This run uses the IHP SG13G2 PDK with a modified .lib file. The gates' delay, capacitance and power values were changed, so the results differ from those of the original IHP SG13G2. The other PDK files (.lef, .gds, wire RC) are unchanged.

**src/rtl/dmem_arbiter.sv**
```systemverilog
// dmem_arbiter: two-port arbiter sequencing one registered DMEM access per granted request
// IDLE grants, ACCESS drives DMEM, RESP returns data to the granted port.
module dmem_arbiter #(
    parameter bit FIXED_PRIO = 1'b0
) (
    input  logic        clk,
    input  logic        rst,
    input  logic        req0_valid,
    output logic        req0_ready,
    input  logic        req0_we,
    input  logic [1:0]  req0_size,
    input  logic        req0_sext,
    input  logic [31:0] req0_addr,
    input  logic [31:0] req0_wdata,
    output logic        rsp0_valid,
    output logic [31:0] rsp0_rdata,
    output logic        rsp0_err,
    input  logic        req1_valid,
    output logic        req1_ready,
    input  logic        req1_we,
    input  logic [1:0]  req1_size,
    input  logic        req1_sext,
    input  logic [31:0] req1_addr,
    input  logic [31:0] req1_wdata,
    output logic        rsp1_valid,
    output logic [31:0] rsp1_rdata,
    output logic        rsp1_err,
    output logic        dmem_read,
    output logic        dmem_write,
    output logic        dmem_sign_extend,
    output logic [1:0]  dmem_size,
    output logic [31:0] dmem_addr,
    output logic [31:0] dmem_wdata,
    input  logic [31:0] dmem_rdata
);
    typedef enum logic [1:0] {IDLE, ACCESS, RESP} state_t;
    state_t      state_q, state_d;
    logic        last_q, last_d, gnt_q, gnt_d, err_q, err_d;
    logic        rd_q, rd_d, wr_q, wr_d, sext_q, sext_d;
    logic [1:0]  size_q, size_d, rsp_v_q, rsp_v_d;
    logic [31:0] addr_q, addr_d, wdata_q, wdata_d, rsp_rdata_q, rsp_rdata_d;
    logic        rsp_err_q, rsp_err_d;
    logic        pick1, take, sel_we, sel_sext, sel_err;
    logic [1:0]  sel_size;
    logic [31:0] sel_addr, sel_wdata;
    // last_q=0 means port 0 won last, so port 1 takes the next conflict
    assign pick1 = req1_valid & (~req0_valid | (FIXED_PRIO == 1'b0 && !last_q));
    assign take = (state_q == IDLE) & ~rst & (req0_valid | req1_valid);
    assign req0_ready = take & ~pick1;
    assign req1_ready = take & pick1;
    assign sel_we = pick1 ? req1_we : req0_we;
    assign sel_sext = pick1 ? req1_sext : req0_sext;
    assign sel_size = pick1 ? req1_size : req0_size;
    assign sel_addr = pick1 ? req1_addr : req0_addr;
    assign sel_wdata = pick1 ? req1_wdata : req0_wdata;
    assign sel_err = (sel_size == 2'b11) | (sel_size == 2'b01 & sel_addr[0]) |
                     (sel_size == 2'b10 & |sel_addr[1:0]);
    always_comb begin
        state_d = state_q;
        last_d = last_q;
        gnt_d = gnt_q;
        err_d = err_q;
        rd_d = 1'b0;
        wr_d = 1'b0;
        sext_d = 1'b0;
        size_d = 2'b00;
        addr_d = '0;
        wdata_d = '0;
        rsp_v_d = 2'b00;
        rsp_rdata_d = '0;
        rsp_err_d = 1'b0;
        case (state_q)
            IDLE: if (take) begin
                state_d = ACCESS;
                last_d = pick1;
                gnt_d = pick1;
                err_d = sel_err;
                rd_d = ~sel_err & ~sel_we;
                wr_d = ~sel_err & sel_we;
                sext_d = sel_sext;
                size_d = sel_size;
                addr_d = sel_addr;
                wdata_d = sel_wdata;
            end
            ACCESS: begin
                state_d = RESP;
                rsp_v_d = gnt_q ? 2'b10 : 2'b01;
                rsp_rdata_d = rd_q ? dmem_rdata : '0;
                rsp_err_d = err_q;
            end
            RESP: state_d = IDLE;
            default: state_d = IDLE;
        endcase
    end
    always_ff @(posedge clk) begin
        if (rst) begin
            state_q <= IDLE;
            last_q <= 1'b1;
            gnt_q <= 1'b0;
            err_q <= 1'b0;
            rd_q <= 1'b0;
            wr_q <= 1'b0;
            sext_q <= 1'b0;
            size_q <= 2'b00;
            addr_q <= '0;
            wdata_q <= '0;
            rsp_v_q <= 2'b00;
            rsp_rdata_q <= '0;
            rsp_err_q <= 1'b0;
        end else begin
            state_q <= state_d;
            last_q <= last_d;
            gnt_q <= gnt_d;
            err_q <= err_d;
            rd_q <= rd_d;
            wr_q <= wr_d;
            sext_q <= sext_d;
            size_q <= size_d;
            addr_q <= addr_d;
            wdata_q <= wdata_d;
            rsp_v_q <= rsp_v_d;
            rsp_rdata_q <= rsp_rdata_d;
            rsp_err_q <= rsp_err_d;
        end
    end
    assign dmem_read = rd_q;
    assign dmem_write = wr_q;
    assign dmem_sign_extend = sext_q;
    assign dmem_size = size_q;
    assign dmem_addr = addr_q;
    assign dmem_wdata = wdata_q;
    assign rsp0_valid = rsp_v_q[0];
    assign rsp1_valid = rsp_v_q[1];
    assign rsp0_rdata = rsp_v_q[0] ? rsp_rdata_q : '0;
    assign rsp1_rdata = rsp_v_q[1] ? rsp_rdata_q : '0;
    assign rsp0_err = rsp_v_q[0] & rsp_err_q;
    assign rsp1_err = rsp_v_q[1] & rsp_err_q;
endmodule
```
**config.mk**
```make
export PLATFORM = ihp-sg13g2
export DESIGN_NAME = dmem_arbiter
export DESIGN_NICKNAME = d
export VERILOG_FILES = /design/src/rtl/dmem_arbiter.sv
export SDC_FILE = /design/constraint.sdc
export NUM_CORES = 1
export LEC_CHECK = 0
export ABC_CLOCK_PERIOD_IN_PS = 2100
export BUFFER_PORTS_ARGS = -buffer_cell sg13g2_buf_2
export CAP_MARGIN = 20
export CORE_MARGIN = 17
export CORE_UTILIZATION = 30
export CTS_BUF_LIST = sg13g2_buf_16
export DETAILED_ROUTE_END_ITERATION = 8
export GPL_ROUTABILITY_DRIVEN = 0
export GPL_TIMING_DRIVEN = 0
export LIB_FILES = /design/modified/sg13g2_stdcell_typ_1p20V_25C.lib
export PLACE_DENSITY = 0.66
export SLEW_MARGIN = 30
export SYNTH_ARGS = -nofsm -noshare
export SYNTH_HDL_FRONTEND = slang
export SYNTH_SLANG_ARGS = --single-unit
```
**constraint.sdc**
```tcl
create_clock -name clk -period 2.1 [get_ports clk]
set_input_delay 0.63 -clock clk [delete_from_list [all_inputs] [get_ports clk]]
set_output_delay 0.63 -clock clk [all_outputs]
set_load 0.01 [all_outputs]
```
**ihp-sg13g2_excerpts/config.mk**
```make
# Excerpt of ihp-sg13g2/config.mk
# The design's config.mk overrides what is set with ?=.
export DONT_USE_CELLS += \
sg13g2_lgcp_1 \
sg13g2_sighold \
sg13g2_slgcp_1 \
sg13g2_dfrbp_2
export IO_PLACER_V ?= Metal2
export IO_PLACER_H ?= Metal3
export MIN_ROUTING_LAYER    ?= Metal2
export MAX_ROUTING_LAYER    ?= Metal5
```
**ihp-sg13g2_excerpts/tech.lef**
```lef
# Excerpt of ihp-sg13g2/lef/sg13g2_tech.lef
LAYER Metal2
  TYPE ROUTING ;
  DIRECTION VERTICAL ;
  PITCH 0.48 ;
  WIDTH 0.20 ;
END Metal2
LAYER Metal3
  TYPE ROUTING ;
  DIRECTION HORIZONTAL ;
  PITCH 0.42 ;
  WIDTH 0.20 ;
END Metal3
LAYER Metal4
  TYPE ROUTING ;
  DIRECTION VERTICAL ;
  PITCH 0.48 ;
  WIDTH 0.20 ;
END Metal4
LAYER Metal5
  TYPE ROUTING ;
  DIRECTION HORIZONTAL ;
  PITCH 0.42 ;
  WIDTH 0.20 ;
END Metal5
# Excerpt of ihp-sg13g2/lef/sg13g2_stdcell.lef
SITE CoreSite
  CLASS CORE ;
  SIZE 0.48 BY 3.78 ;
END CoreSite
```
**ihp-sg13g2_excerpts/setRC.tcl**
```tcl
# Excerpt of ihp-sg13g2/setRC.tcl
# Resistance in kohm and capacitance in pF, per um of wire. Final timing uses extracted values instead.
set_layer_rc -layer Metal2 -resistance 2.53519E-03 -capacitance 1.69121E-04
set_layer_rc -layer Metal3 -resistance 1.54329E-03 -capacitance 1.82832E-04
set_layer_rc -layer Metal4 -resistance 6.31424E-04 -capacitance 1.66454E-04
set_layer_rc -layer Metal5 -resistance 6.84051E-04 -capacitance 8.57431E-05
set_wire_rc -signal -resistance 2.07259E-03 -capacitance 1.73072E-04
set_wire_rc -clock -resistance 2.48603E-03 -capacitance 1.44812E-04
```
**ihp-sg13g2_excerpts/modified/cells.lib**
```liberty
/* modified .lib (not the original values) */
/* An excerpt, not the whole library; the values are the modified ones that the flow read. It holds,
   for a selection of cell families, the type with the most instances after synthesis of the first
   run. Some cells of the worst setup path after synthesis of the first run are included. Delay
   tables are given for some arcs of that path, cut to the rows and columns near its slews and
   loads. The other tables are samples, cut to their first index points. Other cells, attributes and
   tables are omitted. */
/* /design/modified/sg13g2_stdcell_typ_1p20V_25C.lib (modified) */
library (sg13g2_stdcell_typ_1p20V_25C) {
  delay_model : table_lookup;
  capacitive_load_unit (1,pf);
  leakage_power_unit : "1pW";
  time_unit : "1ns";
  voltage_unit : "1V";
  nom_voltage : 1.2;
  power_lut_template (POWER_7x7ds1) {
    variable_1 : input_transition_time;
    variable_2 : total_output_net_capacitance;
  }
  lu_table_template (TIMING_DELAY_7x7ds1) {
    variable_1 : input_net_transition;
    variable_2 : total_output_net_capacitance;
  }
  power_lut_template (passive_POWER_7x1ds1) {
    variable_1 : input_transition_time;
  }
  cell (sg13g2_a21oi_1) {
    area : 9.072;
    cell_leakage_power : 153.399;
    pin (Y) {
      direction : "output";
      function : "!((A1*A2)+B1)";
      max_capacitance : 0.3;
      timing () {
        related_pin : "A1";
        timing_sense : negative_unate;
        timing_type : combinational;
        cell_rise (TIMING_DELAY_7x7ds1) {
          index_1 ("0.0186, 0.0966, 0.174");
          index_2 ("0.001, 0.0234, 0.039");
          values ( \
            "0.0713035, 0.271629, 0.408479", \
            "0.110425, 0.320966, 0.458461", \
            "0.13184, 0.362447, 0.501691" \
          );
        }
      }
    }
    pin (A1) {
      direction : "input";
      capacitance : 0.00319476;
    }
    pin (A2) {
      direction : "input";
      capacitance : 0.00323246;
    }
    pin (B1) {
      direction : "input";
      capacitance : 0.00305099;
    }
  }
  cell (sg13g2_and2_1) {
    area : 9.072;
    cell_leakage_power : 181.645;
    pin (X) {
      direction : "output";
      function : "(A*B)";
      max_capacitance : 0.3;
      timing () {
        related_pin : "B";
        timing_sense : positive_unate;
        timing_type : combinational;
        cell_fall (TIMING_DELAY_7x7ds1) {
          index_1 ("0.0186, 0.0966, 0.174, 0.3294");
          index_2 ("0.001, 0.0234");
          values ( \
            "0.0755771, 0.145097", \
            "0.11976, 0.190671", \
            "0.14866, 0.221229", \
            "0.189681, 0.266527" \
          );
        }
      }
      internal_power () {
        related_pin : "B";
        rise_power (POWER_7x7ds1) {
          index_1 ("0.0186, 0.0966, 0.174");
          index_2 ("0.001, 0.0234, 0.039");
          values ( \
            "0.0104891, 0.0110293, 0.0110325", \
            "0.0101582, 0.0106418, 0.0107711", \
            "0.0100979, 0.010501, 0.0105477" \
          );
        }
      }
    }
    pin (A) {
      direction : "input";
      capacitance : 0.00259341;
    }
    pin (B) {
      direction : "input";
      capacitance : 0.00258684;
    }
  }
  cell (sg13g2_buf_4) {
    area : 14.5152;
    pin (X) {
      direction : "output";
      function : "A";
      max_capacitance : 1.2;
      timing () {
        related_pin : "A";
        timing_sense : positive_unate;
        timing_type : combinational;
        cell_rise (TIMING_DELAY_7x7ds1) {
          index_1 ("0.0186, 0.0966");
          index_2 ("0.001, 0.0936");
          values ( \
            "0.0609419, 0.125966", \
            "0.0968033, 0.162844" \
          );
        }
      }
    }
    pin (A) {
      direction : "input";
      capacitance : 0.00310981;
    }
  }
  cell (sg13g2_buf_8) {
    area : 23.5872;
    cell_leakage_power : 914.351;
    pin (X) {
      direction : "output";
      function : "A";
      max_capacitance : 2.4;
      timing () {
        related_pin : "A";
        timing_sense : positive_unate;
        timing_type : combinational;
        cell_rise (TIMING_DELAY_7x7ds1) {
          index_1 ("0.0186, 0.0966");
          index_2 ("0.001, 0.1872, 0.312");
          values ( \
            "0.0480485, 0.110691, 0.148417", \
            "0.0805635, 0.144218, 0.181815" \
          );
        }
        cell_fall (TIMING_DELAY_7x7ds1) {
          index_1 ("0.0186, 0.0966");
          index_2 ("0.001, 0.1872");
          values ( \
            "0.0542151, 0.110582", \
            "0.0861703, 0.143578" \
          );
        }
      }
    }
    pin (A) {
      direction : "input";
      capacitance : 0.00719526;
    }
  }
  cell (sg13g2_dfrbpq_1) {
    area : 48.9888;
    cell_leakage_power : 459.464;
    pin (Q) {
      direction : "output";
      function : "IQ";
      max_capacitance : 0.3;
      timing () {
        related_pin : "CLK";
        timing_sense : non_unate;
        timing_type : rising_edge;
        cell_rise (TIMING_DELAY_7x7ds1) {
          index_1 ("0.0186, 0.0966, 0.174");
          index_2 ("0.001, 0.0234, 0.039");
          values ( \
            "0.228216, 0.323472, 0.386713", \
            "0.283069, 0.379165, 0.442576", \
            "0.320546, 0.416465, 0.47986" \
          );
        }
      }
    }
    pin (CLK) {
      direction : "input";
      capacitance : 0.00324053;
      internal_power () {
        rise_power (passive_POWER_7x1ds1) {
          index_1 ("0.0186, 0.0966, 0.174");
          values ( \
            "0.0149132, 0.0143917, 0.0144273" \
          );
        }
      }
    }
    pin (D) {
      direction : "input";
      capacitance : 0.00166096;
    }
    pin (RESET_B) {
      direction : "input";
      capacitance : 0.00595139;
    }
    ff (IQ,IQN) {
      clear : "RESET_B'";
      clocked_on : "CLK";
      next_state : "D";
    }
  }
  cell (sg13g2_inv_1) {
    area : 5.4432;
    cell_leakage_power : 85.0543;
    pin (Y) {
      direction : "output";
      function : "!(A)";
      max_capacitance : 0.3;
      timing () {
        related_pin : "A";
        timing_sense : negative_unate;
        timing_type : combinational;
        cell_fall (TIMING_DELAY_7x7ds1) {
          index_1 ("0.0186, 0.0966, 0.174");
          index_2 ("0.001, 0.0234, 0.039");
          values ( \
            "0.0169012, 0.061326, 0.0906168", \
            "0.0337316, 0.100172, 0.13216", \
            "0.0428458, 0.129111, 0.166746" \
          );
        }
      }
    }
    pin (A) {
      direction : "input";
      capacitance : 0.00229396;
    }
  }
  cell (sg13g2_mux2_1) {
    area : 18.144;
    cell_leakage_power : 268.51;
    pin (X) {
      direction : "output";
      function : "(!S*A0)+(S*A1)";
      max_capacitance : 0.3;
      timing () {
        related_pin : "A0";
        timing_sense : positive_unate;
        timing_type : combinational;
        cell_rise (TIMING_DELAY_7x7ds1) {
          index_1 ("0.0186, 0.0966, 0.174");
          index_2 ("0.001, 0.0234");
          values ( \
            "0.0793178, 0.150218", \
            "0.114972, 0.186207", \
            "0.139235, 0.211366" \
          );
        }
      }
    }
    pin (A0) {
      direction : "input";
      capacitance : 0.00239127;
    }
    pin (A1) {
      direction : "input";
      capacitance : 0.00248076;
    }
    pin (S) {
      direction : "input";
      capacitance : 0.00434327;
    }
  }
  cell (sg13g2_nand2_1) {
    area : 7.2576;
    cell_leakage_power : 84.4954;
    pin (Y) {
      direction : "output";
      function : "!(A*B)";
      max_capacitance : 0.3;
      timing () {
        related_pin : "B";
        timing_sense : negative_unate;
        timing_type : combinational;
        cell_rise (TIMING_DELAY_7x7ds1) {
          index_1 ("0.0186, 0.0966");
          index_2 ("0.001, 0.0234");
          values ( \
            "0.0389243, 0.132648", \
            "0.0767878, 0.196205" \
          );
        }
        cell_fall (TIMING_DELAY_7x7ds1) {
          index_1 ("0.0186, 0.0966, 0.174");
          index_2 ("0.001, 0.0234, 0.039");
          values ( \
            "0.0515395, 0.188417, 0.282033", \
            "0.0877508, 0.242638, 0.337406", \
            "0.108738, 0.288648, 0.388083" \
          );
        }
      }
    }
    pin (A) {
      direction : "input";
      capacitance : 0.0032611;
    }
    pin (B) {
      direction : "input";
      capacitance : 0.00336528;
    }
  }
  cell (sg13g2_nor3_2) {
    area : 16.3296;
    cell_leakage_power : 165.282;
    pin (Y) {
      direction : "output";
      function : "!(A+B+C)";
      max_capacitance : 0.6;
      timing () {
        related_pin : "A";
        timing_sense : negative_unate;
        timing_type : combinational;
        cell_rise (TIMING_DELAY_7x7ds1) {
          index_1 ("0.0186, 0.0966");
          index_2 ("0.001, 0.0468");
          values ( \
            "0.111014, 0.436476", \
            "0.150876, 0.479975" \
          );
        }
      }
    }
    pin (A) {
      direction : "input";
      capacitance : 0.00685403;
    }
    pin (B) {
      direction : "input";
      capacitance : 0.00684464;
    }
    pin (C) {
      direction : "input";
      capacitance : 0.0066305;
    }
  }
  cell (sg13g2_o21ai_1) {
    area : 9.072;
    cell_leakage_power : 115.242;
    pin (Y) {
      direction : "output";
      function : "!((A1+A2)*B1)";
      max_capacitance : 0.3;
      timing () {
        related_pin : "A1";
        timing_sense : negative_unate;
        timing_type : combinational;
        cell_rise (TIMING_DELAY_7x7ds1) {
          index_1 ("0.0186, 0.0966, 0.174");
          index_2 ("0.001, 0.0234, 0.039");
          values ( \
            "0.104941, 0.351094, 0.519645", \
            "0.149697, 0.40197, 0.570965", \
            "0.178798, 0.445511, 0.615124" \
          );
        }
      }
      internal_power () {
        related_pin : "B1";
        rise_power (POWER_7x7ds1) {
          index_1 ("0.0186, 0.0966");
          index_2 ("0.001, 0.0234, 0.039");
          values ( \
            "0.0024166, 0.00314943, 0.00313855", \
            "0.00219775, 0.00281263, 0.00286824" \
          );
        }
      }
    }
    pin (A1) {
      direction : "input";
      capacitance : 0.00374242;
    }
    pin (A2) {
      direction : "input";
      capacitance : 0.00370807;
    }
    pin (B1) {
      direction : "input";
      capacitance : 0.00356269;
    }
  }
  cell (sg13g2_or2_1) {
    area : 9.072;
    cell_leakage_power : 119.491;
    pin (X) {
      direction : "output";
      function : "(A+B)";
      max_capacitance : 0.3;
      timing () {
        related_pin : "A";
        timing_sense : positive_unate;
        timing_type : combinational;
        cell_rise (TIMING_DELAY_7x7ds1) {
          index_1 ("0.0186, 0.0966, 0.174");
          index_2 ("0.001, 0.0234, 0.039");
          values ( \
            "0.0467844, 0.101543, 0.137592", \
            "0.0776302, 0.132823, 0.168917", \
            "0.0975225, 0.153437, 0.189496" \
          );
        }
      }
    }
    pin (A) {
      direction : "input";
      capacitance : 0.00278969;
    }
    pin (B) {
      direction : "input";
      capacitance : 0.00259575;
    }
  }
  cell (sg13g2_tiehi) {
    area : 7.2576;
    cell_leakage_power : 53.4208;
    pin (L_HI) {
      direction : "output";
      function : "1";
    }
  }
}
```
The following results are with the modified .lib, not the original.
======== Use of the excerpt's cells after synthesis of the first run ========
cells by type
  cell type                      count  area of all instances (µm²)
  dfrbpq_1                       109    5,339.8
  and2_1                         102    925.3
  inv_1                          67     364.7
  o21ai_1                        65     589.7
  nand2_1                        63     457.2
  buf_8                          18     424.6
  a21oi_1                        8      72.6
  nor3_2                         2      32.7
  or2_1                          2      18.1
  mux2_1                         1      18.1
  buf_4                          1      14.5
  tiehi                          1      7.3
  types not in the excerpt (11)  36     350.1
  total                          475    8,614.7

======== Cell delays on the worst setup path before layout of the first run ========
OpenSTA, ideal clock, no wires.
start of the path
  kind .................................... input-to-output
  input arrival ........................... 0.6300 ns
arc by arc
  cell type  timing arc  transitions   slew at the input (ns)  fanout  load (pF)  cell delay (ns)
  nand2_1    B to Y      rise to fall  0.0000                  2       0.0087     0.0886
  and2_1     B to X      fall to fall  0.1059                  1       0.0071     0.1425
  buf_8      A to X      fall to fall  0.0430                  8       0.0259     0.0718
  nand2_1    B to Y      fall to rise  0.0224                  1       0.0032     0.0503
  buf_4      A to X      rise to rise  0.0521                  10      0.0596     0.1177
  buf_8      A to X      rise to rise  0.0648                  10      0.0376     0.0797
  inv_1      A to Y      rise to fall  0.0292                  1       0.0100     0.0382
at the end point
  arrival time ............................ 1.2189 ns
  data required time ...................... 1.4700 ns
  setup slack ............................. 0.2511 ns

The following results are with the modified .lib, not the original.
==> metrics.md, run 1 <==
| Metric | Value |
|---|---|
| Worst-Skew Late Latency | `0.17 ns` |
| Cells after synthesis | `475` |
| Setup crit end kind | `primary output` |
| Total number of vias | `4,112` |
| Violated checks | `fanout limit` |
| Net Switching | `804 uW` |
| CTS Hold Buffers Added | `0` |
| Well Taps | `0` |
| ANT nets after route | `0` |
| Final WL | `22,600 um` |
| Slowest stage delay, CP | `0.22 ns` |
| Largest net degree at the start of global routing | `17` |
| CP max-delay cell | `and3_1` |
| Largest cells by area after synthesis | `dfrbpq_1 62%, and2_1 11%, o21ai_1 6.8%, nand2_1 5.3%, buf_8 4.9%` |
| # IOs | `311` |
| Worst slew pin tran | `0.231 ns` |
| Final #Nets | `1,112` |
| Placed wire-length estimate | `19,500 um` |
| Syn avg cell area | `18.1 sq um` |
| Startpoint Class | `input port` |
| Avg WL per Cell | `24.0 um` |
| CTS tree | `done` |
| Static leakage | `0.980 uW` |
| Cell taking the most area after synthesis | `dfrbpq_1` |
| Port Buffers | `310` |
| Dpl cell area | `12,400 sq um` |
| Worst VDD drop | `7850 uV` |
| Synth unique cells | `23` |
| Maximum clock path buffer count | `2` |
| Setup CP Type | `in -> out` |
| Slew Viols, Final | `0` |
| Finish-stage setup viols | `0` |
| Top_reg_cell synth | `dfrbpq_1` |
| Core Area | `28,100 sq um` |
| Pre-CTS setup slack | `-0.419 ns` |
| Die Span Y | `203 um` |
| Synth top area share | `62.0%` |
| N_diodes | `0` |
| Clock share of power | `36.5%` |
| Logic pwr share | `7.9%` |
| CTS root buffer | `buf_16` |
| Crit Path Max Fanout | `8` |
| DR pass1 iterations | `4` |
| First-pass GRT wire length | `32,800 um` |
| Number of global-route vias before repair | `4,393` |
| # DRC | `0` |
| Max-fanout violation count | `1` |
| Min-Delay Path Class | `reg -> reg` |
| Worst path cell trace | `buf_4, nor3_2, and3_1, buf_8, buf_8, buf_16, buf_16, buf_8` |
| Slew Limit Headroom | `90.8%` |
| Post-route cell area | `13,400 sq um` |
| Int Pwr | `6370 uW` |
| Synthesized flop and latch total | `109` |
| Fmax | `490 MHz` |
| Area growth syn-to-layout | `55.1%` |
| Ys Warns | `1` |
| GRT Total Usage | `7.25%` |
| Via/cell ratio | `4.37` |
| WP data required | `1.47 ns` |
| Final hold violation count | `0` |
| CTS HTree Levels | `4` |
| Die area | `41,400 sq um` |
| Synth Cell Area | `8610 sq um` |
| CTS buffer count | `17` |
| Setup WS post-layout | `0.0612 ns` |
| Power Total | `7170 uW` |
| CTS clock-pin slew for the worst setup and hold paths | `0.02 ns` |
| Critical Path Most Common Cell | `buf_8` |
| Clock Skew | `0.00239 ns` |
| Run status | `finished with violations` |
| Number of max-cap violations | `0` |
| Remaining Overflow, GRT | `0` |
| CP arrival | `1.41 ns` |
| Sequential share of power | `55.6%` |
| Final period util | `97.1%` |
| Die W | `203 um` |
| Tmin final | `2.04 ns` |
| Seq/Total Area, Yosys | `62.0%` |
| Antenna violations before repair | `0` |
| Power per cell area | `537 nW/um^2` |
| Row count | `44` |
| Sw frac | `11.2%` |
| RSZ-0062 raised after global routing | `no` |
| DRT iter0 DRCs | `141` |
| Initial Util | `30.7%` |
| # clock sinks | `109` |
| Share of layout cells above drive strength 1 | `38.9%` |
[synth_stat cells (all sizes together), types with 3 or more instances]
cell type  number
dfrbpq        109
and2          102
nand2          75
inv            67
o21ai          65
buf            28
a21oi           8
nor3            4
nand3b          3
[layout make-up]
cell class / count / area [sq um]
Multi-Input combinational cell: 270 / 2410
Clock inverter: 3 / 16.3
Tie cell: 109 / 791
Clock buffer: 17 / 771
Fill cell: 1690 / 14700
Timing Repair Buffer: 338 / 3140
Inverter: 67 / 365
Sequential cell: 109 / 5340
Buffer: 28 / 526
[power by group through the flow]
stage,Combinational (uW),Sequential [uW],Clock (uW)
final,565,3990,2620
after global routing,610,3990,2740
after CTS,553,3990,2680
after detailed placement,535,4010,0
after global placement,517,4010,0
after floorplan,196,4030,0
[cell usage in the layout (no fill, tap or decap), types with 2 or more instances in the layout]
cell	instances
a21oi_1	8
and2_1	102
buf_1	33
buf_16	20
buf_2	308
buf_4	2
buf_8	20
dfrbpq_1	109
inv_1	70
nand2_1	61
nand2_2	14
nand3_1	2
nand3b_1	3
nor2_1	2
nor2b_1	2
nor3_1	2
nor3_2	2
o21ai_1	65
or2_1	2
tiehi	109
[kinds of logic after synthesis]
logic type	Yosys count	synth area share, %
AND/OR/NAND/NOR	194	19.7
AO/OA/AOI/OAI	75	7.98
other	1	0.0842
buffers and inverters	95	10.1
multiplexers	1	0.211
flip-flops	109	62.0
[critical path: cells and delay by family]
family                 cells  cell delay (ns)
buffers and inverters      6             0.39
AND/OR/NAND/NOR            2             0.38
[through the flow]
step	hold slack (ns)	setup TNS (ns)	cells	util (%)
floorplan	0.370	0	583	-
global placement	0.391	0	893	43.5
detailed placement	0.398	-3.16	917	44.1
CTS	0.407	0	940	47.2
global route	0.430	0	941	47.5
finish	0.400	0	941	47.5
[sequential cells by signal (all words and copies together), names as in the netlist]
signal / flops
dmem_addr: 32
dmem_wdata: 32
rsp_rdata_q: 32
dmem_size: 2
rsp_v_q: 2
state_q: 2
dmem_read: 1
dmem_sign_extend: 1
dmem_write: 1
err_q: 1
gnt_q: 1
last_q: 1
rsp_err_q: 1
[routing by layer]
layer	GRT usage, %	vias up	wire [um]
Metal4	0.0430	0	137
Metal3	13.2	33	11500
Metal2	16.0	1714	10900
Metal5	0	-	0
Metal1	-	2365	-
[path summary, 6_finish.rpt]
kind                                              start                       to  slack [ns]  depth (start not counted)
worst min-delay path                 err_q$_SDFFE_PP0P_     rsp_err_q$_SDFF_PP0_        0.40                          1
worst max-delay path                                rst               req0_ready        0.06                          8
worst max register to register  state_q[1]$_SDFFE_PP0P_  dmem_addr[9]$_SDFF_PP0_        0.52                          8
worst min register to register       err_q$_SDFFE_PP0P_     rsp_err_q$_SDFF_PP0_        0.40                          1
[timing repair]
action                     in CTS  in global routing
pin swaps                       3                  3
resized for setup              14                  5
setup endpoints to repair       2                  2
setup buffers                   3                  1
No activity file was read; power rests on OpenSTA's default activity.
==> run 2, diff against run 1 <==
Settings changed: ABC_AREA set to 1, CTS_BUF_LIST sg13g2_buf_16 to sg13g2_buf_4 sg13g2_buf_8, HOLD_SLACK_MARGIN set to 0.02, PLACE_DENSITY 0.66 to 0.65.
The following results are with the modified .lib, not the original.
==> metrics.md, run 2 <==
| Metric | Value |
|---|---|
| Min-Delay Path Class | `reg -> reg` |
| WP data required | `1.47 ns` |
| Synth unique cells | `21` |
| Placed insts | `1,029` |
| Setup crit end kind | `primary output` |
| Run status | `finished with violations` |
| CTS buffer count | `17` |
| Setup WS post-layout | `0.0663 ns` |
| Core Area | `28,400 sq um` |
| Port Buffers | `309` |
| Sw frac | `12.1%` |
| Most frequent cells in the layout | `311 x buf_2, 180 x inv_1, 176 x nand2_1` |
| Synth top area share | `60.6%` |
| CTS root buffer | `buf_8` |
| Commonest non-fill, non-tap cell in the layout | `buf_2` |
| Top_reg_cell synth | `dfrbpq_1` |
| Seq/Total Area, Yosys | `60.6%` |
| Finish-stage setup viols | `0` |
| Share of layout cells above drive strength 1 | `33.2%` |
| Maximum clock path buffer count | `2` |
| Tmin final | `2.03 ns` |
| Die area | `42,200 sq um` |
| Routed wl Metal3 | `12,000 um` |
| Clock share of power | `26.3%` |
| Reg2reg start | `state_q[0]$_SDFFE_PP0P_` |
| Power per cell area | `463 nW/um^2` |
| # IOs | `311` |
| Slew Limit Headroom | `91.3%` |
| N_diodes | `0` |
| Violated checks | `fanout limit` |
| Pre-CTS setup slack | `-0.659 ns` |
| GRT Total Usage | `7.82%` |
| CTS clock-pin slew for the worst setup and hold paths | `0.03 ns` |
| Worst-Skew Late Latency | `0.19 ns` |
| Total number of vias | `4,587` |
| Metal4 WL | `399 um` |
| CP arrival | `1.40 ns` |
| Cell with the most instances after synthesis | `inv_1` |
| Logic pwr share | `9.5%` |
| Placed wire-length estimate | `20,900 um` |
| ANT nets after route | `0` |
| Ys Warns | `1` |
| HP Start | `gnt_q$_SDFFE_PP0P_` |
| Power Total | `6210 uW` |
| TNS Setup | `0 ns` |
| Max-fanout violation count | `1` |
| Remaining Overflow, GRT | `0` |
| Static leakage | `0.969 uW` |
| First-pass GRT wire length | `35,700 um` |
| DRT iter0 DRCs | `119` |
| Number of max-cap violations | `0` |
| Well Taps | `0` |
| Fmax | `492 MHz` |
| Largest net degree at the start of global routing | `17` |
| Die Span Y | `205 um` |
| Setup CP Type | `in -> out` |
| Worst VDD drop | `10,100 uV` |
| Cells after synthesis | `587` |
| Cell taking the most area after synthesis | `dfrbpq_1` |
| Syn avg cell area | `15.0 sq um` |
| Synthesized flop and latch total | `109` |
| Initial Util | `31.0%` |
| Synth Cell Area | `8820 sq um` |
| Antenna violations before repair | `0` |
| Number of global-route vias before repair | `4,885` |
| # clock sinks | `109` |
| Commonest cells post-synth | `182 x inv_1, 177 x nand2_1, 109 x dfrbpq_1` |
| CTS HTree Levels | `4` |
| Sequential share of power | `64.3%` |
| Area growth syn-to-layout | `52.1%` |
| Via/cell ratio | `4.24` |
| Int Pwr | `5450 uW` |
| Crit path launch | `req0_valid` |
| Die W | `205 um` |
| Row count | `44` |
| Final hold violation count | `0` |
| Slew Viols, Final | `0` |
| Final WL | `24,600 um` |
| Fin cells | `1,081` |
| WL Metal2 | `12,200 um` |
| Startpoint Class | `input port` |
| Clock Skew | `0.00280 ns` |
| CTS tree | `done` |
| # DRC | `0` |
| Net Switching | `751 uW` |
| Crit Path Max Fanout | `5` |
| Final period util | `96.8%` |
| Final #Nets | `1,252` |
| Worst slew pin tran | `0.219 ns` |
| Largest cells by area after synthesis | `dfrbpq_1 61%, nand2_1 15%, inv_1 11%, o21ai_1 6.8%, buf_8 1.6%` |
| DR pass1 iterations | `4` |
| DR top layer | `Metal4` |
| Avg WL per Cell | `22.8 um` |
==> run 2: cell types whose count changed after synthesis, sizes merged, moves of 3 or more <==
cell,previous run,this run
a21oi,8,0
and2,102,0
inv,67,183
nand2,75,182
nand2b,1,4
nand3,2,8
nor3,4,0
==> run 2: what timing repair did <==
item                                    in CTS  in global routing
setup buffers                               47                  6
hold buffers                                 0                  0
endpoints found under the setup margin      35                 25
resized for setup                           29                  7
pin swaps                                    3                  2
==> run 2: layer usage <==
layer   track usage, %  vias to the layer above
Metal5               0                        -
Metal4           0.105                        0
Metal3            13.9                       55
Metal2            17.6                     1899
Metal1               -                     2633
==> run 2: path summary, 6_finish.rpt <==
kind                               end  slack (ns)  cells past startpoint
max                         req0_ready        0.07                     10
min              rsp_v_q[1]$_SDFF_PP0_        0.42                      2
max reg2reg  dmem_wdata[30]$_SDFF_PP0_        0.31                     15
min reg2reg      rsp_v_q[1]$_SDFF_PP0_        0.42                      2
==> run 2: power by group through the flow <==
stage / logic, uW / clock network (uW) / registers [uW]
after CTS: 629 / 1680 / 3990
after detailed placement: 527 / 0 / 4020
after floorplan: 177 / 0 / 4040
after global placement: 505 / 0 / 4020
after global routing: 638 / 1750 / 3990
final: 588 / 1630 / 3990
==> run 2: critical path, stage by stage <==
cell and delay [ns]:
buf_16 0.04, or2_1 0.05, nand3b_1 0.13, nand2b_2 0.20
buf_1 0.08, inv_4 0.03, nand2_2 0.08, buf_8 0.09
inv_8 0.02, buf_8 0.05
==> run 2: area by class of cell <==
class	instances	area, sq um
tie cells	109	791
fillers	1765	15000
inverters	183	1020
plain buffers	24	354
flip-flops and latches	109	5340
clock buffers	20	445
multi-input cells	268	2140
repair buffers	368	3320
==> run 2: through the flow <==
stage | hold slack, ns | util [%] | instance area (sq um)
global placement | 0.396 | 43.6 | 12400
detailed placement | 0.413 | 44.3 | 12600
finish | 0.422 | 47.2 | 13400
CTS | 0.428 | 47.7 | 13600
global route | 0.466 | 47.2 | 13400
floorplan | 0.377 | - | 9600
==> run 2: logic make-up (layout without fill, tap and decap cells) <==
| family | count (synthesis) | count (layout) | share of synthesized area [%] |
|---|---|---|---|
| flops | 109 | 109 | 60.6 |
| other cells | 1 | 109 | 0.0823 |
| compound gates | 67 | 67 | 6.94 |
| simple gates | 201 | 201 | 17.3 |
| buf+inv | 209 | 595 | 15.1 |
==> run 3, diff against run 2 <==
Settings changed: RECOVER_POWER set to 50.
The following results are with the modified .lib, not the original.
==> metrics.md, run 3 (same netlist as run 2, synthesis figures left out) <==
| Metric | Value |
|---|---|
| WL Metal2 | `12,100 um` |
| CTS tree | `done` |
| Worst-Skew Late Latency | `0.19 ns` |
| Setup crit end kind | `primary output` |
| Run status | `finished with violations` |
| DRT iter0 DRCs | `144` |
| Share of layout cells above drive strength 1 | `24.9%` |
| Port Buffers | `309` |
| Violated checks | `fanout limit` |
| Remaining Overflow, GRT | `0` |
| CTS clock-pin slew for the worst setup and hold paths | `0.03 ns` |
| First-pass GRT wire length | `35,700 um` |
| CTS HTree Levels | `4` |
| Pre-CTS setup slack | `-0.659 ns` |
| CTS root buffer | `buf_8` |
| TNS Setup | `0 ns` |
| Core Area | `28,400 sq um` |
| Post-route cell area | `13,200 sq um` |
| Startpoint Class | `input port` |
| Fin Hold WS | `0.421 ns` |
| Dpl cell area | `12,600 sq um` |
| Antenna violations before repair | `0` |
| Power Total | `6170 uW` |
| Avg WL per Cell | `22.7 um` |
| Slew Limit Headroom | `91.2%` |
| Via/cell ratio | `4.23` |
| Clock Skew | `0.00282 ns` |
| DR top layer | `Metal4` |
| Static leakage | `0.966 uW` |
| Final period util | `96.8%` |
| Most frequent cells in the layout | `222 x buf_2, 180 x inv_1, 176 x nand2_1` |
| Power per cell area | `466 nW/um^2` |
| DR pass1 iterations | `5` |
| # IOs | `311` |
| Die area | `42,200 sq um` |
| Setup CP Type | `in -> out` |
| Crit Path Max Fanout | `5` |
| Initial Util | `31.0%` |
| Largest net degree at the start of global routing | `17` |
| Number of max-cap violations | `0` |
| ANT nets after route | `0` |
| # clock sinks | `109` |
| CTS buffer count | `17` |
| Metal4 WL | `405 um` |
| Finish-stage setup viols | `0` |
| Worst slew pin tran | `0.219 ns` |
| GRT Total Usage | `7.82%` |
| Min-Delay Path Class | `reg -> reg` |
| WP data required | `1.47 ns` |
| Maximum clock path buffer count | `2` |
| Worst VDD drop | `12,000 uV` |
| # DRC | `0` |
| Routed wl Metal3 | `12,000 um` |
| Slew Viols, Final | `0` |
| Final WL | `24,500 um` |
| Commonest non-fill, non-tap cell in the layout | `buf_2` |
| Area growth syn-to-layout | `50.2%` |
| Fmax | `492 MHz` |
| Well Taps | `0` |
| Setup WS post-layout | `0.0674 ns` |
| Die W | `205 um` |
| Number of global-route vias before repair | `4,885` |
| Total number of vias | `4,574` |
| CP arrival | `1.40 ns` |
| Max-fanout violation count | `1` |
| Die Span Y | `205 um` |
| Placed wire-length estimate | `20,900 um` |
| Tmin final | `2.03 ns` |
| Row count | `44` |
| Final hold violation count | `0` |
| N_diodes | `0` |
| Final #Nets | `1,252` |
## run 3: worst max-delay path, cell delays in order
cell and delay, ns:
buf_16 0.04, or2_1 0.05, nand3b_1 0.13, nand2b_2 0.20, buf_1 0.08, inv_4 0.03
nand2_2 0.08, buf_8 0.09, inv_8 0.02, buf_8 0.05
## run 3: routing by layer
metal / vias up / global-route usage [%]
Metal5: - / 0
Metal4: 0 / 0.105
Metal2: 1892 / 17.6
Metal1: 2633 / -
Metal3: 49 / 13.9
## run 3: what timing repair did
item / in CTS / in global routing
setup endpoints to repair: 35 / 25
endpoints found under the hold margin: 0 / 0
pin swaps: 3 / 2
gates resized for setup: 29 / 7
setup buffers: 47 / 6
cloned: 0 / 0
hold buffers: 0 / 0
## run 3: metrics by stage
stage	util (%)	std cells
2_1_floorplan	-	695
3_3_place_gp	43.6	1004
3_5_place_dp	44.3	1029
4_1_cts	47.7	1089
5_1_grt	46.6	1081
6_report	46.6	1081
## run 3: layout make-up
| cell class | instances | area, sq um |
|---|---|---|
| multi-input cells | 268 | 2140 |
| repair buffers | 368 | 3160 |
| tie cells | 109 | 791 |
| flip-flops and latches | 109 | 5340 |
| plain buffers | 24 | 347 |
| inverters | 183 | 1020 |
| clock buffers | 20 | 445 |
| fillers | 1802 | 15200 |
## run 3: worst paths after layout
kind | from | end | slack [ns] | cells after the start
min reg2reg | gnt_q$_SDFFE_PP0P_ | rsp_v_q[1]$_SDFF_PP0_ | 0.42 | 2
min | gnt_q$_SDFFE_PP0P_ | rsp_v_q[1]$_SDFF_PP0_ | 0.42 | 2
max | req0_valid | req0_ready | 0.07 | 10
max reg2reg | state_q[0]$_SDFFE_PP0P_ | dmem_wdata[30]$_SDFF_PP0_ | 0.31 | 15
## run 3: power breakdown
group	switching (uW)	total, uW	internal (uW)
clock network	514	1630	1120
logic	220	555	335
registers	15.2	3990	3970
